**src/rtl/lfu_pkg.sv**
```systemverilog
// Shared types and helpers for the LFU replacement controller.
//   lfu_state_t   : controller FSM states (idle / evaluate / update)
//   Lfu*          : default geometry (ways, counter width, number of sets)
//   onehot_lowest : keeps only the lowest set bit of a vector
package lfu_pkg;

  typedef enum logic [1:0] {
    StIdle,
    StEval,
    StUpdate
  } lfu_state_t;

  localparam int unsigned LfuWays    = 4;
  localparam int unsigned LfuCntW    = 4;
  localparam int unsigned LfuNumSets = 4;

  // Two's-complement trick: v & -v isolates the least significant set bit.
  function automatic logic [31:0] onehot_lowest(input logic [31:0] v);
    return v & (~v + 32'd1);
  endfunction

endpackage

```
**src/rtl/lfu_min_select.sv**
```systemverilog
// Combinational minimum finder over one set's frequency counters.
// Ports:
//   cnt_i     : WAYS packed counters, way0 in the LSBs
//   min_sel_o : one-hot way holding the smallest counter; ties go to the lowest index
module lfu_min_select #(
  parameter int unsigned WAYS  = 4,
  parameter int unsigned CNT_W = 4
) (
  input  logic [WAYS-1:0][CNT_W-1:0] cnt_i,
  output logic [WAYS-1:0]            min_sel_o
);

  logic [CNT_W-1:0] min_val;
  int               min_idx;

  always_comb begin
    min_val = cnt_i[0];
    min_idx = 0;
    // Strict less-than keeps the earlier (lower) index on ties.
    for (int w = 1; w < WAYS; w++) begin
      if (cnt_i[w] < min_val) begin
        min_val = cnt_i[w];
        min_idx = w;
      end
    end
    min_sel_o = '0;
    for (int w = 0; w < WAYS; w++) begin
      min_sel_o[w] = (w == min_idx);
    end
  end

endmodule

```
**src/rtl/lfu_replace_ctrl.sv**
```systemverilog
// Per-set LFU replacement controller. One access report is handled every three
// cycles: IDLE accepts, EVAL finds the least-used way, UPDATE writes counters and
// pulses the response.
// Ports:
//   clk_i, reset_i            : clock, synchronous active-high reset
//   req_valid_i / req_ready_o : access report handshake
//   req_set_i, req_hit_i      : set index and hit(1)/miss(0)
//   req_way_i                 : one-hot hit way (lowest set bit used if not one-hot)
//   flush_i                   : clear every counter (honoured only in IDLE)
//   resp_valid_o              : one-cycle pulse qualifying resp_way_sel_o
//   resp_way_sel_o            : hit way on a hit, victim way on a miss
//   dbg_set_i / dbg_counts_o  : combinational counter read, way0 in the LSBs
// Build option: define LFU_AGING_EN to halve the whole set when a hit finds its
// counter already saturated, instead of simply saturating.
module lfu_replace_ctrl
  import lfu_pkg::*;
#(
  parameter int unsigned WAYS     = LfuWays,
  parameter int unsigned CNT_W    = LfuCntW,
  parameter int unsigned NUM_SETS = LfuNumSets,
  localparam int unsigned SetW    = (NUM_SETS > 1) ? $clog2(NUM_SETS) : 1
) (
  input  logic                  clk_i,
  input  logic                  reset_i,
  input  logic                  req_valid_i,
  output logic                  req_ready_o,
  input  logic [SetW-1:0]       req_set_i,
  input  logic                  req_hit_i,
  input  logic [WAYS-1:0]       req_way_i,
  input  logic                  flush_i,
  output logic                  resp_valid_o,
  output logic [WAYS-1:0]       resp_way_sel_o,
  input  logic [SetW-1:0]       dbg_set_i,
  output logic [WAYS*CNT_W-1:0] dbg_counts_o
);

  typedef logic [WAYS-1:0][CNT_W-1:0] row_t;

  localparam logic [CNT_W-1:0] CntMax = '1;
  localparam logic [CNT_W-1:0] CntOne = CNT_W'(1);

  lfu_state_t      state_q;
  row_t            cnt_q [NUM_SETS];
  logic [SetW-1:0] set_q;
  logic            hit_q;
  logic [WAYS-1:0] way_q;
  logic [WAYS-1:0] sel_q;
  logic            resp_valid_q;

  row_t            cur_row;
  row_t            upd_row;
  logic [WAYS-1:0] min_sel;

  assign cur_row = cnt_q[set_q];

  lfu_min_select #(
    .WAYS  (WAYS),
    .CNT_W (CNT_W)
  ) u_min_select (
    .cnt_i     (cur_row),
    .min_sel_o (min_sel)
  );

  // New counter row for the latched set; sel_q holds the victim during UPDATE.
  always_comb begin
    upd_row = cur_row;
    if (hit_q) begin
      for (int w = 0; w < WAYS; w++) begin
        if (way_q[w]) begin
          if (cur_row[w] != CntMax) begin
            upd_row[w] = cur_row[w] + 1'b1;
          end
`ifdef LFU_AGING_EN
          else begin
            for (int v = 0; v < WAYS; v++) begin
              upd_row[v] = cur_row[v] >> 1;
            end
            upd_row[w] = (CntMax >> 1) + 1'b1;
          end
`endif
        end
      end
    end else begin
      for (int w = 0; w < WAYS; w++) begin
        if (sel_q[w]) begin
          upd_row[w] = CntOne;
        end
      end
    end
  end

  always_ff @(posedge clk_i) begin
    if (reset_i) begin
      state_q      <= StIdle;
      set_q        <= '0;
      hit_q        <= 1'b0;
      way_q        <= '0;
      sel_q        <= '0;
      resp_valid_q <= 1'b0;
      for (int unsigned s = 0; s < NUM_SETS; s++) begin
        cnt_q[s] <= '0;
      end
    end else begin
      unique case (state_q)
        StIdle: begin
          if (flush_i) begin
            for (int unsigned s = 0; s < NUM_SETS; s++) begin
              cnt_q[s] <= '0;
            end
          end else if (req_valid_i) begin
            set_q   <= req_set_i;
            hit_q   <= req_hit_i;
            way_q   <= WAYS'(onehot_lowest(32'(req_way_i)));
            state_q <= StEval;
          end
        end
        StEval: begin
          sel_q        <= hit_q ? way_q : min_sel;
          resp_valid_q <= 1'b1;
          state_q      <= StUpdate;
        end
        StUpdate: begin
          cnt_q[set_q] <= upd_row;
          sel_q        <= '0;
          resp_valid_q <= 1'b0;
          state_q      <= StIdle;
        end
        default: state_q <= StIdle;
      endcase
    end
  end

  // Flush takes the IDLE cycle, so a report offered alongside it must be refused.
  assign req_ready_o    = (state_q == StIdle) && !flush_i;
  assign resp_valid_o   = resp_valid_q;
  assign resp_way_sel_o = sel_q;
  assign dbg_counts_o   = cnt_q[dbg_set_i];

endmodule

```
**config.mk**
```make
export PLATFORM = asap7
export DESIGN_NAME = lfu_replace_ctrl
export DESIGN_NICKNAME = d
export VERILOG_FILES = /design/src/rtl/lfu_pkg.sv /design/src/rtl/lfu_min_select.sv /design/src/rtl/lfu_replace_ctrl.sv
export SDC_FILE = /design/constraint.sdc
export NUM_CORES = 1
export LEC_CHECK = 0
export BUFFER_PORTS_ARGS = -buffer_cell BUFx2_ASAP7_75t_R
export CORE_AREA = 1.2 1.2 13.3 13.5
export CORNER = BC
export CTS_BUF_LIST = BUFx8_ASAP7_75t_R
export CTS_CLUSTER_DIAMETER = 10
export DETAILED_ROUTE_END_ITERATION = 10
export DIE_AREA = 0 0 14.5 14.7
export PLACE_DENSITY = 0.74
export SETUP_SLACK_MARGIN = 30.0
export SYNTH_ARGS = -nofsm -noshare
export SYNTH_HDL_FRONTEND = slang
export SYNTH_SLANG_ARGS = --single-unit
```
**constraint.sdc**
```tcl
# times in ps, capacitances in fF
create_clock -name clk_i -period 330 [get_ports clk_i]
set_input_delay 66 -clock clk_i [delete_from_list [all_inputs] [get_ports clk_i]]
set_output_delay 66 -clock clk_i [all_outputs]
set_load 1 [all_outputs]
```
======== Word level (Yosys, flattened, before mapping) ========
Memories as Yosys holds them, arrays and structs flattened. A register that Yosys moved wholly into a read port is not among the register bits.
Cells that the tools add are included.
storage, ports and cells
  register bits after elaboration ......... 14
  memory bits (writable) .................. 64
  output and inout bits ................... 22
  logic and storage cells ................. 83
  memories kept ........................... 1
memories
  name   depth  width  rd ports  clocked after memory_dff  wr ports  line                    RTL
  cnt_q  4      16     2         1                         4         lfu_replace_ctrl.sv:43  row_t cnt_q [NUM_SETS];
operators by class
  reduce and logical (&&, ||, !) cells .... 8
  muxes and demuxes ....................... 42
  equality and inequality tests ........... 11
  add/sub/neg operators ................... 5
  magnitude comparators ................... 3
  bitwise gates (word level) .............. 7
operators with widths
  kind                                                                    number
  16-bit 2-to-1 mux                                                       6
  4-bit 2-to-1 mux                                                        15
  32-bit logical NOT                                                      1
  4-bit by 1-bit adder with 4-bit output (second input constant)          5
  4-bit inequality test (second input constant)                           4
  16-bit OR reduction                                                     1
  2-bit 2-to-1 mux                                                        7
  4-bit less-than comparator                                              3
  1-bit 2-to-1 mux                                                        11
  4-bit case mux with 2 select lines                                      1
  4-bit AND                                                               1
  2-bit equality test (first input constant)                              2
  2-bit inequality test (second input constant)                           2
  4-bit NOT                                                               1
  1-bit OR                                                                4
  2-bit case mux with 2 select lines                                      1
  3-bit AND reduction                                                     1
  1-bit by 2-bit equality test with 1-bit output (first input constant)   1
  2-bit by 1-bit equality test with 1-bit output (second input constant)  1
  2-bit equality test (second input constant)                             1
  2-bit logical NOT                                                       1
  1-bit case mux with 2 select lines                                      1
  2-bit AND reduction                                                     1
  2-bit nonzero test                                                      1
  other kinds (3)                                                         3

======== Depth between registers and ports, before layout ========
Gate-level depths: netlist of run 1.
  word-level depth ........................ 9
  mapped depth ............................ 15

======== Cells and area by module ========
Synthesis of run 1 repeated with hierarchy kept, for this count alone.
second synthesis, totals
  cells, all modules ...................... 654
  area total of the unflattened synthesis .. 78.630 um^2
modules (own cells, without submodules)
  module            sequential area each (um^2)  instances  cells each  area each (um^2)
  lfu_replace_ctrl  23.328                       1          566         69.663
  lfu_min_select    0.000                        1          88          8.967

======== Worst setup path before layout of run 1 ========
Ideal clock, no wire load.
  path type ............................... register to register
  from .................................... register (tool-made name)
  to ...................................... register sel_q[2], in the netlist resp_way_sel_o[2]
  setup time .............................. 15.2 ps
  arrival ................................. 305.9 ps
  stages on the path, launching flop included .. 14
  required time ........................... 314.8 ps
  path slack .............................. 9.0 ps
  clock period less this slack ............ 321.0 ps
  buffers on the path ..................... 2
  cell sequence ........................... DFFHQNx1 -> BUFx6f -> NAND2x1 -> OA211x2 -> BUFx6f -> OR4x1 -> AO222x2 -> OA211x2 -> AO21x2 -> MAJx2 -> AOI21x1 -> OA21x2 -> AO32x2 -> AO31x2
RTL lines
  what                  line                     RTL
  end signal, assigned  lfu_replace_ctrl.sv:118  sel_q <= hit_q ? way_q : min_sel;
  end, declared         lfu_replace_ctrl.sv:47   logic [WAYS-1:0] sel_q;

==> impl_metrics.prom, run 1 <==
# TYPE chip_impl_metric gauge
chip_impl_info{name="worst_setup_start_kind",value="flip-flop"} 1
chip_impl_metric{name="async_flop_share",unit="%"} 0
chip_impl_metric{name="placement.io_buffers",unit=""} 34
chip_impl_metric{name="max_slew.worst_pin.slew",unit="ps"} 119
chip_impl_info{name="dominantRegCellSynth",value="DFFHQNx1_ASAP7_75t_R"} 1
chip_impl_metric{name="vias_per_cell",unit=""} 7.66
chip_impl_metric{name="die_width",unit="µm"} 14.5
chip_impl_metric{name="switching_power",unit="µW"} 267
chip_impl_metric{name="timing_max_transition_violations_final",unit=""} 0
chip_impl_metric{name="synth_cells",unit=""} 696
chip_impl_info{name="cp-end-kind",value="flip-flop"} 1
chip_impl_metric{name="period_minus_slack",unit="ps"} 321
chip_impl_metric{name="grt_pass1_vias",unit=""} 5766
chip_impl_metric{name="ctsHoldBuffers",unit=""} 0
chip_impl_metric{name="groute.usage.overall",unit="%"} 10.4
chip_impl_metric{name="clkSinkCount",unit=""} 80
chip_impl_metric{name="route.final.wire_length",unit="µm"} 1790
chip_impl_metric{name="clock_latency",unit="ps"} 42
chip_impl_metric{name="cts_buffer_depth",unit=""} 2
chip_impl_metric{name="cts.htree.levels",unit=""} 3
chip_impl_info{name="criticalPathCategory",value="reg2reg"} 1
chip_impl_metric{name="synthesis.area",unit="µm²"} 77.9
chip_impl_metric{name="antenna-diode-count",unit=""} 0
chip_impl_metric{name="io_pins",unit=""} 35
chip_impl_metric{name="hold_viol",unit=""} 0
chip_impl_metric{name="hpwl",unit="µm"} 1240
chip_impl_metric{name="detailroute.wirelength.m3",unit="µm"} 911
chip_impl_metric{name="grt_first_pass_wirelength",unit="µm"} 2830
chip_impl_metric{name="die-height",unit="µm"} 14.7
chip_impl_metric{name="detail-route-antenna-nets",unit=""} 0
chip_impl_metric{name="final_setup_fails",unit=""} 0
chip_impl_metric{name="hold_ws",unit="ps"} 36.5
chip_impl_metric{name="detailroute.wirelength.m4",unit="µm"} 151
chip_impl_metric{name="worst_ir_drop_vdd",unit="mV"} 2.75
chip_impl_metric{name="arrival_time_at_the_worst_endpoint",unit="ps"} 361
chip_impl_metric{name="timing.slew.headroom",unit="%"} 62.7
chip_impl_metric{name="syn_to_final_growth",unit="%"} 9.58
chip_impl_metric{name="clkSlewWorstSetupHoldPaths",unit="ps"} 15
chip_impl_metric{name="cp_data_required_time",unit="ps"} 369
chip_impl_metric{name="synth_top_cell_area_share",unit="%"} 29.9
chip_impl_info{name="post_synth_most_frequent_cells",value="125 x AO21x1_ASAP7_75t_R, 107 x INVx1_ASAP7_75t_R, 80 x DFFHQNx1_ASAP7_75t_R, 58 x AND3x1_ASAP7_75t_R, 55 x NAND2x1_ASAP7_75t_R"} 1
chip_impl_metric{name="layoutNonFillerInstCount",unit=""} 825
chip_impl_metric{name="drive_gt1_share",unit="%"} 26.8
chip_impl_metric{name="routed_wire_length_per_instance",unit="µm"} 2.16
chip_impl_metric{name="post-place-cells",unit=""} 802
chip_impl_metric{name="sequentialPowerShare",unit="%"} 43.6
chip_impl_info{name="cts_tree",value="done"} 1
chip_impl_metric{name="ys_seq_area_share",unit="%"} 29.9
chip_impl_metric{name="drt-m2-wl",unit="µm"} 676
chip_impl_metric{name="setup_tns",unit="ps"} 0
chip_impl_metric{name="cell_internal_pwr",unit="µW"} 604
chip_impl_metric{name="final_clock_period_utilization_by_the_worst_path",unit="%"} 97.3
chip_impl_info{name="clock_tree.root_cell",value="BUFx8_ASAP7_75t_R"} 1
chip_impl_metric{name="power.share.combinational",unit="%"} 23.8
chip_impl_metric{name="synth_fp_nets",unit=""} 709
chip_impl_metric{name="cell_area_power_density",unit="mW/mm²"} 10200
chip_impl_metric{name="maxCapViolations",unit=""} 0
chip_impl_metric{name="yosys_register_bits",unit=""} 80
chip_impl_metric{name="clock-skew-final",unit="ps"} 2.96
chip_impl_metric{name="std_cell_rows",unit=""} 45
chip_impl_metric{name="final_critical_path_setup_slack",unit="ps"} 8.79
chip_impl_metric{name="largest_net_degree_at_the_start_of_global_routing",unit=""} 65
chip_impl_metric{name="leakage",unit="nW"} 59.4
chip_impl_info{name="yosys.cell_count.top_type",value="AO21x1_ASAP7_75t_R"} 1
chip_impl_metric{name="floorplan.core_area",unit="µm²"} 146
chip_impl_metric{name="switching_share",unit="%"} 30.7
chip_impl_info{name="grt_setup_unrepaired",value="true"} 1
chip_impl_metric{name="post-place-ws",unit="ps"} 5.32
chip_impl_info{name="top_cells_by_area_synth",value="DFFHQNx1_ASAP7_75t_R 30%, AO21x1_ASAP7_75t_R 14%, OA211x2_ASAP7_75t_R 7.6%"} 1
chip_impl_metric{name="postSynthAreaPerCell",unit="µm²"} 0.112
chip_impl_metric{name="p_clk_share",unit="%"} 32.6
chip_impl_metric{name="place_congestion",unit=""} 0.564
chip_impl_metric{name="initial_core_util",unit="%"} 53.3
chip_impl_metric{name="tritoncts.num_buffers",unit=""} 9
chip_impl_metric{name="final_net_count",unit=""} 743
chip_impl_metric{name="design.die.area",unit="µm²"} 213
chip_impl_info{name="synth_area_leader_cell",value="DFFHQNx1_ASAP7_75t_R"} 1
chip_impl_metric{name="total_number_of_vias",unit=""} 6322
chip_impl_metric{name="ys.warnings.count",unit=""} 1
chip_impl_metric{name="synth.distinct_cells",unit=""} 35
chip_impl_metric{name="fin_total_pwr",unit="µW"} 871
chip_impl_metric{name="drc",unit=""} 0
chip_impl_metric{name="timing.fmax",unit="MHz"} 3110
chip_impl_metric{name="grt_overflow_total",unit=""} 0
chip_impl_info{name="timing.hold.worst.class",value="in2reg"} 1
chip_impl_metric{name="fillers",unit=""} 834
chip_impl_info{name="outcome",value="finished clean"} 1
chip_impl_metric{name="dr.first_iter.drc_count",unit=""} 200
chip_impl_metric{name="firstDrtPassIters",unit=""} 4
chip_impl_metric{name="critPathMaxFanout",unit=""} 6
[timing repair]
item,CTS,global route
gates cloned,2,0
gates resized for setup,9,4
pin swaps,12,5
endpoints found under the setup margin,4,8
setup buffers,5,0
[power by group through the flow]
stage          registers [mW]  logic (mW)  clock network (mW)
2_1_floorplan           0.387       0.165                   0
3_5_place_dp            0.391       0.197                   0
6_report                0.379       0.207               0.284
4_1_cts                 0.379       0.206               0.286
3_3_place_gp            0.391       0.195                   0
5_1_grt                 0.379       0.216               0.297
[cells by family after synthesis]
logic type	after synthesis	share of synthesized area (%)
AO/OA/AOI/OAI	235	33.0
AND/OR/NAND/NOR	225	25.8
buffers and inverters	151	10.5
flip-flops	80	29.9
adder cells (fa/ha/maj)	4	0.673
XOR/XNOR	1	0.206
[worst max-delay path, stage by stage (launching register included)]
cell and delay (ps):
DFFHQNx2_ASAP7_75t_R 52, BUFx6f_ASAP7_75t_R 19, NAND2x1_ASAP7_75t_R 6, OA211x2_ASAP7_75t_R 28, OR4x1_ASAP7_75t_R 25, AO222x2_ASAP7_75t_R 36, OA211x2_ASAP7_75t_R 24, AO21x2_ASAP7_75t_R 20
BUFx3_ASAP7_75t_R 14, NAND2x1_ASAP7_75t_R 7, AND4x1_ASAP7_75t_R 25, AOI21x1_ASAP7_75t_R 7, AO32x2_ASAP7_75t_R 33, AO21x1_ASAP7_75t_R 18
[worst paths after layout]
check	end	depth (start not counted)	from	slack (ps)
max	resp_way_sel_o[0]	13	flip-flop	9
max reg2reg	resp_way_sel_o[0]	13	flip-flop	9
min	state_q[0]	2	req_valid_i	37
min reg2reg	cnt_q[0][14]	3	cnt_q[0][14]	54
[metal layers]
layer	part of all wire [%]	up-vias	track usage [%]
M4	8.5	39	1.71
M7	0	-	0
M1	-	2460	-
M6	0	0	0
M3	51	373	21.8
M2	38	3450	23.6
M5	2.6	0	2.97
[layout make-up]
class	count	area (µm²)	area share, %
repair buffers	67	6.04	7.07
clock buffers	9	1.57	1.84
inverters	107	4.72	5.53
flip-flops and latches	80	23.3	27.3
well taps	90	2.62	3.07
multi-input cells	465	46.5	54.5
clock inverters	7	0.583	0.683
[cells in the final DEF (no fill, tap or decap), types with 6 or more instances in the layout]
cell	synthesis	final
NOR2x1_ASAP7_75t_R	36	36
AO21x1_ASAP7_75t_R	125	125
BUFx8_ASAP7_75t_R	0	9
AND3x1_ASAP7_75t_R	58	58
AND4x1_ASAP7_75t_R	6	6
AO22x1_ASAP7_75t_R	6	6
INVx1_ASAP7_75t_R	107	105
DFFHQNx1_ASAP7_75t_R	80	79
BUFx2_ASAP7_75t_R	38	34
AND2x2_ASAP7_75t_R	14	13
OA21x2_ASAP7_75t_R	12	12
OA211x2_ASAP7_75t_R	51	51
AO211x2_ASAP7_75t_R	10	10
NAND2x1_ASAP7_75t_R	55	55
BUFx3_ASAP7_75t_R	3	20
OR3x1_ASAP7_75t_R	30	30
OAI21x1_ASAP7_75t_R	8	8
OR2x2_ASAP7_75t_R	13	13
BUFx6f_ASAP7_75t_R	3	10
AOI211x1_ASAP7_75t_R	6	6
OR4x1_ASAP7_75t_R	10	10
AOI21x1_ASAP7_75t_R	7	7
[flip-flops by register name (all words and copies together), names as in the netlist, named ones only]
signal,cells
resp_way_sel_o,4
way_q,4
cnt_q,64
hit_q,1
resp_valid_o,1
state_q,2
set_q,2
[metrics by stage]
| step | instance area, µm² | util, % |
|---|---|---|
| final | 85.4 | 58.4 |
| after global placement | 82.3 | 56.3 |
| after floorplan | 77.9 | - |
| after detailed placement | 82.3 | 56.3 |
| after global routing | 85.4 | 58.4 |
| after CTS | 85.3 | 58.3 |
No activity file was read; power rests on OpenSTA's default activity.
==> inputs of run 2 (changes only) <==
Clock period 330 ps to 345 ps, I/O delays scaled along.
==> impl_metrics.prom, run 2 (synthesis gave the netlist of run 1 again) <==
# TYPE chip_impl_metric gauge
chip_impl_metric{name="max_slew.worst_pin.slew",unit="ps"} 117
chip_impl_metric{name="initial_core_util",unit="%"} 53.3
chip_impl_metric{name="final_net_count",unit=""} 738
chip_impl_metric{name="clkSinkCount",unit=""} 80
chip_impl_metric{name="largest_reg_flops",unit=""} 64
chip_impl_metric{name="cell_area_power_density",unit="mW/mm²"} 9660
chip_impl_info{name="cts_tree",value="done"} 1
chip_impl_metric{name="place_congestion",unit=""} 0.569
chip_impl_metric{name="setup_tns",unit="ps"} 0
chip_impl_info{name="worst_hold_startpoint",value="req_valid_i"} 1
chip_impl_metric{name="clkSlewWorstSetupHoldPaths",unit="ps"} 12
chip_impl_metric{name="total_number_of_vias",unit=""} 6317
chip_impl_metric{name="fin_total_pwr",unit="µW"} 818
chip_impl_metric{name="firstDrtPassIters",unit=""} 4
chip_impl_metric{name="grt_first_pass_wirelength",unit="µm"} 2770
chip_impl_metric{name="clock_latency",unit="ps"} 42
chip_impl_metric{name="clock-skew-final",unit="ps"} 3.16
chip_impl_metric{name="hold_viol",unit=""} 0
chip_impl_metric{name="syn_to_final_growth",unit="%"} 8.68
chip_impl_metric{name="leakage",unit="nW"} 58.4
chip_impl_metric{name="routed_wire_length_per_instance",unit="µm"} 2.17
chip_impl_metric{name="ctsHoldBuffers",unit=""} 0
chip_impl_metric{name="die_width",unit="µm"} 14.5
chip_impl_metric{name="wp_buf_inv",unit=""} 2
chip_impl_metric{name="hpwl",unit="µm"} 1250
chip_impl_metric{name="vias_per_cell",unit=""} 7.70
chip_impl_metric{name="arrival_time_at_the_worst_endpoint",unit="ps"} 366
chip_impl_metric{name="placement.io_buffers",unit=""} 34
chip_impl_info{name="criticalPathCategory",value="reg2reg"} 1
chip_impl_metric{name="worstRegToRegCells",unit=""} 13
chip_impl_metric{name="design.die.area",unit="µm²"} 213
chip_impl_info{name="timing.hold.worst.class",value="in2reg"} 1
chip_impl_metric{name="post-place-ws",unit="ps"} 7.16
chip_impl_metric{name="dr.first_iter.drc_count",unit=""} 158
chip_impl_info{name="hold_path_end",value="state_q[0]"} 1
chip_impl_metric{name="cp_data_required_time",unit="ps"} 384
chip_impl_metric{name="timing.fmax",unit="MHz"} 3060
chip_impl_metric{name="rrSetupSlack",unit="ps"} 18
chip_impl_metric{name="final_cell_area",unit="µm²"} 84.7
chip_impl_metric{name="antenna-diode-count",unit=""} 0
chip_impl_metric{name="timing_max_transition_violations_final",unit=""} 0
chip_impl_metric{name="io_pins",unit=""} 35
chip_impl_metric{name="timing.slew.headroom",unit="%"} 63.3
chip_impl_metric{name="worst_path_largest_cell_delay",unit="ps"} 52
chip_impl_metric{name="std_cell_rows",unit=""} 45
chip_impl_info{name="r2r_end",value="resp_way_sel_o[1]"} 1
chip_impl_metric{name="die-height",unit="µm"} 14.7
chip_impl_info{name="layout.cells.most_common",value="AO21x1_ASAP7_75t_R"} 1
chip_impl_metric{name="cts.htree.levels",unit=""} 3
chip_impl_metric{name="grt_pass1_vias",unit=""} 5708
chip_impl_metric{name="grt_overflow_total",unit=""} 0
chip_impl_metric{name="tritoncts.num_buffers",unit=""} 9
chip_impl_metric{name="post_dp_cell_area",unit="µm²"} 81.6
chip_impl_metric{name="floorplan.core_area",unit="µm²"} 146
chip_impl_metric{name="largest_net_degree_at_the_start_of_global_routing",unit=""} 33
chip_impl_info{name="top_register",value="cnt_q"} 1
chip_impl_metric{name="critPathMaxFanout",unit=""} 7
chip_impl_metric{name="cts_buffer_depth",unit=""} 2
chip_impl_info{name="slowest_stage",value="DFFHQNx2_ASAP7_75t_R"} 1
chip_impl_metric{name="period_minus_slack",unit="ps"} 327
chip_impl_metric{name="detail-route-antenna-nets",unit=""} 0
chip_impl_metric{name="final_clock_period_utilization_by_the_worst_path",unit="%"} 94.7
chip_impl_metric{name="worstHoldPathCells",unit=""} 2
chip_impl_metric{name="route.final.wire_length",unit="µm"} 1780
chip_impl_info{name="cp-end-kind",value="flip-flop"} 1
chip_impl_metric{name="drc",unit=""} 0
chip_impl_info{name="outcome",value="finished clean"} 1
chip_impl_metric{name="final_setup_fails",unit=""} 0
chip_impl_info{name="layout.cells.most_common_list",value="124 x AO21x1_ASAP7_75t_R, 108 x INVx1_ASAP7_75t_R, 79 x DFFHQNx1_ASAP7_75t_R"} 1
chip_impl_info{name="cp_top_family",value="compound AO/OA/AOI/OAI gates"} 1
chip_impl_info{name="clock_tree.root_cell",value="BUFx8_ASAP7_75t_R"} 1
chip_impl_metric{name="maxCapViolations",unit=""} 0
chip_impl_metric{name="worst_ir_drop_vdd",unit="mV"} 2.86
chip_impl_metric{name="postLayoutCoreUtil",unit="%"} 57.9
chip_impl_info{name="worstPathCellList",value="BUFx6f, BUFx6f, NAND2x1, OA211x2, AO211x2, AO222x2, OA211x2, AO21x2, MAJx2, AO21x1, OA21x2, AO32x2, AO21x1"} 1
chip_impl_metric{name="final_critical_path_setup_slack",unit="ps"} 18.4
chip_impl_metric{name="groute.usage.overall",unit="%"} 10.3
chip_impl_info{name="worst_setup_start_kind",value="flip-flop"} 1
chip_impl_info{name="grt_setup_unrepaired",value="true"} 1
chip_impl_metric{name="drive_gt1_share",unit="%"} 26.2
[run 2: area by class of cell]
| class | instances | area (µm²) |
|---|---|---|
| clock inverter | 6 | 0.335 |
| fill | 815 | 61.6 |
| sequential | 80 | 23.3 |
| tap | 90 | 2.62 |
| inverter | 107 | 4.71 |
| multi-input combinational | 465 | 46.5 |
| timing repair buffer | 62 | 5.41 |
| clock buffer | 10 | 1.75 |
[run 2: report_power, final]
part	switching, mW	leakage [nW]	total (mW)	internal [mW]
logic	0.106	43.5	0.192	0.0860
registers	0.00563	13.2	0.362	0.356
clock network	0.128	1.70	0.264	0.137
total	0.240	58.4	0.818	0.578
[run 2: what timing repair did]
action | 4_1_cts | 5_1_grt
setup endpoints to repair | 4 | 4
gates cloned | 1 | 0
resized for setup | 7 | 2
setup buffers | 6 | 2
pin swaps | 1 | 0
[run 2: worst max-delay path by stage]
stage | startpoint | end | slack [ps] | cells past startpoint
after detailed placement | flip-flop | resp_way_sel_o[2] | 7 | 12
after global routing | flip-flop | resp_way_sel_o[2] | 14 | 13
after CTS | flip-flop | resp_way_sel_o[2] | 20 | 13
after floorplan | flip-flop | resp_way_sel_o[2] | 24 | 13
after global placement | flip-flop | resp_way_sel_o[2] | 12 | 12
final | flip-flop | resp_way_sel_o[1] | 18 | 13
[run 2: through the flow]
step / hold slack, ps / std cells
4_1_cts: 39.6 / 818
3_3_place_gp: 53.0 / 795
5_1_grt: 38.5 / 820
6_report: 40.7 / 820
3_5_place_dp: 53.8 / 795
2_1_floorplan: 52.0 / 696
[run 2: per-layer routing]
metal / vias up / wire [µm] / GRT usage [%] / part of all wire, %
M1: 2450 / - / - / -
M3: 397 / 927 / 22.2 / 52
M7: - / 0 / 0 / 0
M2: 3436 / 657 / 22.4 / 37
M4: 34 / 167 / 2.80 / 9.4
M5: 0 / 29 / 2.10 / 1.6
M6: 0 / 0 / 0 / 0
==> inputs of run 3 (changes only) <==
--- a/config.mk
+++ b/config.mk
@@ -7,4 +7,5 @@
 export LEC_CHECK = 0
 export BUFFER_PORTS_ARGS = -buffer_cell BUFx2_ASAP7_75t_R
+export CAP_MARGIN = 20
 export CORE_AREA = 1.2 1.2 13.3 13.5
 export CORNER = BC
==> constraint.sdc (replaced) <==
# times in ps, capacitances in fF
create_clock -name clk_i -period 345 [get_ports clk_i]
set_input_delay 0 -clock clk_i [delete_from_list [all_inputs] [get_ports clk_i]]
set_output_delay 0 -clock clk_i [all_outputs]
set_load 1 [all_outputs]
==> impl_metrics.prom, run 3 (synthesis gave the netlist of run 1 again) <==
# TYPE chip_impl_metric gauge
chip_impl_metric{name="max_slew.worst_pin.slew",unit="ps"} 212
chip_impl_metric{name="cts.htree.levels",unit=""} 3
chip_impl_metric{name="largest_reg_flops",unit=""} 64
chip_impl_metric{name="grt_overflow_total",unit=""} 0
chip_impl_metric{name="arrival_time_at_the_worst_endpoint",unit="ps"} 366
chip_impl_metric{name="detailroute.wirelength.m3",unit="µm"} 919
chip_impl_metric{name="critPathMaxFanout",unit=""} 7
chip_impl_metric{name="tritoncts.num_buffers",unit=""} 9
chip_impl_metric{name="routed_wire_length_per_instance",unit="µm"} 2.16
chip_impl_metric{name="largest_net_degree_at_the_start_of_global_routing",unit=""} 65
chip_impl_metric{name="design.die.area",unit="µm²"} 213
chip_impl_metric{name="worstRegToRegCells",unit=""} 14
chip_impl_metric{name="detailroute.wirelength.m4",unit="µm"} 167
chip_impl_metric{name="grt_first_pass_wirelength",unit="µm"} 2840
chip_impl_info{name="criticalPathCategory",value="reg2reg"} 1
chip_impl_info{name="worst_setup_start_kind",value="flip-flop"} 1
chip_impl_metric{name="final_clock_period_utilization_by_the_worst_path",unit="%"} 94.9
chip_impl_metric{name="post-place-cells",unit=""} 790
chip_impl_metric{name="timing.fmax",unit="MHz"} 3050
chip_impl_metric{name="fin_total_pwr",unit="µW"} 854
chip_impl_info{name="timing.hold.worst.class",value="in2reg"} 1
chip_impl_metric{name="die_width",unit="µm"} 14.5
chip_impl_metric{name="hold_ws",unit="ps"} 5.37
chip_impl_metric{name="p_clk_share",unit="%"} 33.7
chip_impl_metric{name="hold_viol",unit=""} 0
chip_impl_metric{name="route.final.wire_length",unit="µm"} 1810
chip_impl_metric{name="place_congestion",unit=""} 0.576
chip_impl_metric{name="drc",unit=""} 0
chip_impl_metric{name="post_dp_cell_area",unit="µm²"} 80.9
chip_impl_metric{name="grt_pass1_vias",unit=""} 5763
chip_impl_metric{name="detail-route-antenna-nets",unit=""} 0
chip_impl_metric{name="drt-m2-wl",unit="µm"} 677
chip_impl_metric{name="sequentialPowerShare",unit="%"} 42.3
chip_impl_metric{name="leakage",unit="nW"} 59.8
chip_impl_info{name="grt_setup_unrepaired",value="true"} 1
chip_impl_info{name="top_register",value="cnt_q"} 1
chip_impl_metric{name="period_minus_slack",unit="ps"} 327
chip_impl_metric{name="firstDrtPassIters",unit=""} 4
chip_impl_info{name="layout.cells.most_common_list",value="124 x AO21x1_ASAP7_75t_R, 106 x INVx1_ASAP7_75t_R, 79 x DFFHQNx1_ASAP7_75t_R"} 1
chip_impl_metric{name="total_number_of_vias",unit=""} 6469
chip_impl_metric{name="cell_internal_pwr",unit="µW"} 602
chip_impl_metric{name="clock_latency",unit="ps"} 43
chip_impl_metric{name="cp_data_required_time",unit="ps"} 384
chip_impl_metric{name="syn_to_final_growth",unit="%"} 10.7
chip_impl_metric{name="placement.io_buffers",unit=""} 34
chip_impl_metric{name="antenna-diode-count",unit=""} 0
chip_impl_metric{name="groute.usage.overall",unit="%"} 10.5
chip_impl_metric{name="io_pins",unit=""} 35
chip_impl_metric{name="vias_per_cell",unit=""} 7.71
chip_impl_metric{name="worstHoldPathCells",unit=""} 5
chip_impl_metric{name="cts_buffer_depth",unit=""} 2
chip_impl_info{name="outcome",value="finished clean"} 1
chip_impl_metric{name="switching_share",unit="%"} 29.5
chip_impl_metric{name="power.share.combinational",unit="%"} 24.0
chip_impl_metric{name="die-height",unit="µm"} 14.7
chip_impl_metric{name="clkSlewWorstSetupHoldPaths",unit="ps"} 15
chip_impl_metric{name="layoutNonFillerInstCount",unit=""} 839
chip_impl_info{name="clock_tree.root_cell",value="BUFx8_ASAP7_75t_R"} 1
chip_impl_metric{name="final_setup_fails",unit=""} 0
chip_impl_metric{name="timing.slew.headroom",unit="%"} 33.8
chip_impl_info{name="cts_tree",value="done"} 1
chip_impl_metric{name="drive_gt1_share",unit="%"} 28.3
chip_impl_metric{name="timing_max_transition_violations_final",unit=""} 0
chip_impl_metric{name="dr.first_iter.drc_count",unit=""} 133
chip_impl_metric{name="cell_area_power_density",unit="mW/mm²"} 9890
chip_impl_metric{name="clock-skew-final",unit="ps"} 3.25
chip_impl_metric{name="final_net_count",unit=""} 758
chip_impl_metric{name="postLayoutCoreUtil",unit="%"} 59.0
chip_impl_metric{name="worst_ir_drop_vdd",unit="mV"} 2.78
chip_impl_metric{name="floorplan.core_area",unit="µm²"} 146
chip_impl_metric{name="clkSinkCount",unit=""} 80
chip_impl_metric{name="hpwl",unit="µm"} 1220
chip_impl_info{name="layout.cells.most_common",value="AO21x1_ASAP7_75t_R"} 1
chip_impl_info{name="cp-end-kind",value="flip-flop"} 1
chip_impl_metric{name="std_cell_rows",unit=""} 45
chip_impl_metric{name="initial_core_util",unit="%"} 53.3
chip_impl_metric{name="post-place-ws",unit="ps"} 11.2
chip_impl_metric{name="final_cell_area",unit="µm²"} 86.3
chip_impl_info{name="crit_path_end",value="resp_way_sel_o[1]"} 1
chip_impl_metric{name="final_critical_path_setup_slack",unit="ps"} 17.6
chip_impl_info{name="r2r_end",value="resp_way_sel_o[1]"} 1
chip_impl_metric{name="setup_tns",unit="ps"} 0
chip_impl_metric{name="switching_power",unit="µW"} 251
chip_impl_metric{name="rrSetupSlack",unit="ps"} 18
chip_impl_metric{name="maxCapViolations",unit=""} 0
run 3: worst max-delay path, cell delays in order (launching register included):
cell                  delay (ps)
DFFHQNx2_ASAP7_75t_R          52
BUFx6f_ASAP7_75t_R            20
BUFx6f_ASAP7_75t_R            14
NAND2x2_ASAP7_75t_R            5
OA211x2_ASAP7_75t_R           31
AO211x2_ASAP7_75t_R           18
AO222x2_ASAP7_75t_R           33
OA211x2_ASAP7_75t_R           24
AO21x2_ASAP7_75t_R            20
BUFx3_ASAP7_75t_R             14
NAND2x1_ASAP7_75t_R            7
AND4x1_ASAP7_75t_R            25
AOI21x1_ASAP7_75t_R            7
AO32x2_ASAP7_75t_R            33
AO21x1_ASAP7_75t_R            18
run 3: how the worst min path moves through the flow:
stage	to	start
after CTS	way_q[0]	req_way_i[0]
after detailed placement	state_q[0]	req_valid_i
after global placement	state_q[0]	req_valid_i
after global routing	way_q[0]	req_way_i[0]
after floorplan	state_q[0]	req_valid_i
final	state_q[0]	req_valid_i
run 3: power groups by stage:
stage          combinational [mW]  sequential, mW  clock, mW
2_1_floorplan               0.158           0.371          0
5_1_grt                     0.213           0.361      0.298
4_1_cts                     0.198           0.361      0.287
3_3_place_gp                0.178           0.372          0
6_report                    0.205           0.361      0.288
3_5_place_dp                0.180           0.372          0
run 3: repair_timing:
| item | CTS | global route |
|---|---|---|
| endpoints found under the setup margin | 4 | 4 |
| endpoints found under the hold margin | 12 | 0 |
| gates resized for setup | 9 | 3 |
| hold buffers | 16 | 0 |
| pin swaps | 7 | 7 |
| setup buffers | 13 | 3 |
| cloned | 2 | 0 |
run 3: layer usage:
layer | part of all wire, % | track usage, % | up-vias
M7 | 0 | 0 | -
M6 | 0 | 0 | 0
M5 | 2.5 | 2.95 | 0
M4 | 9.2 | 1.98 | 42
M3 | 51 | 22.2 | 393
M2 | 37 | 23.3 | 3545
M1 | - | - | 2489
run 3: final cells by class:
type	count	area [µm²]
sequential	80	23.3
clock inverter	4	0.350
tap	90	2.62
clock buffer	11	1.92
multi-input combinational	465	46.5
timing repair buffer	82	6.81
inverter	107	4.69
fill	796	60.0
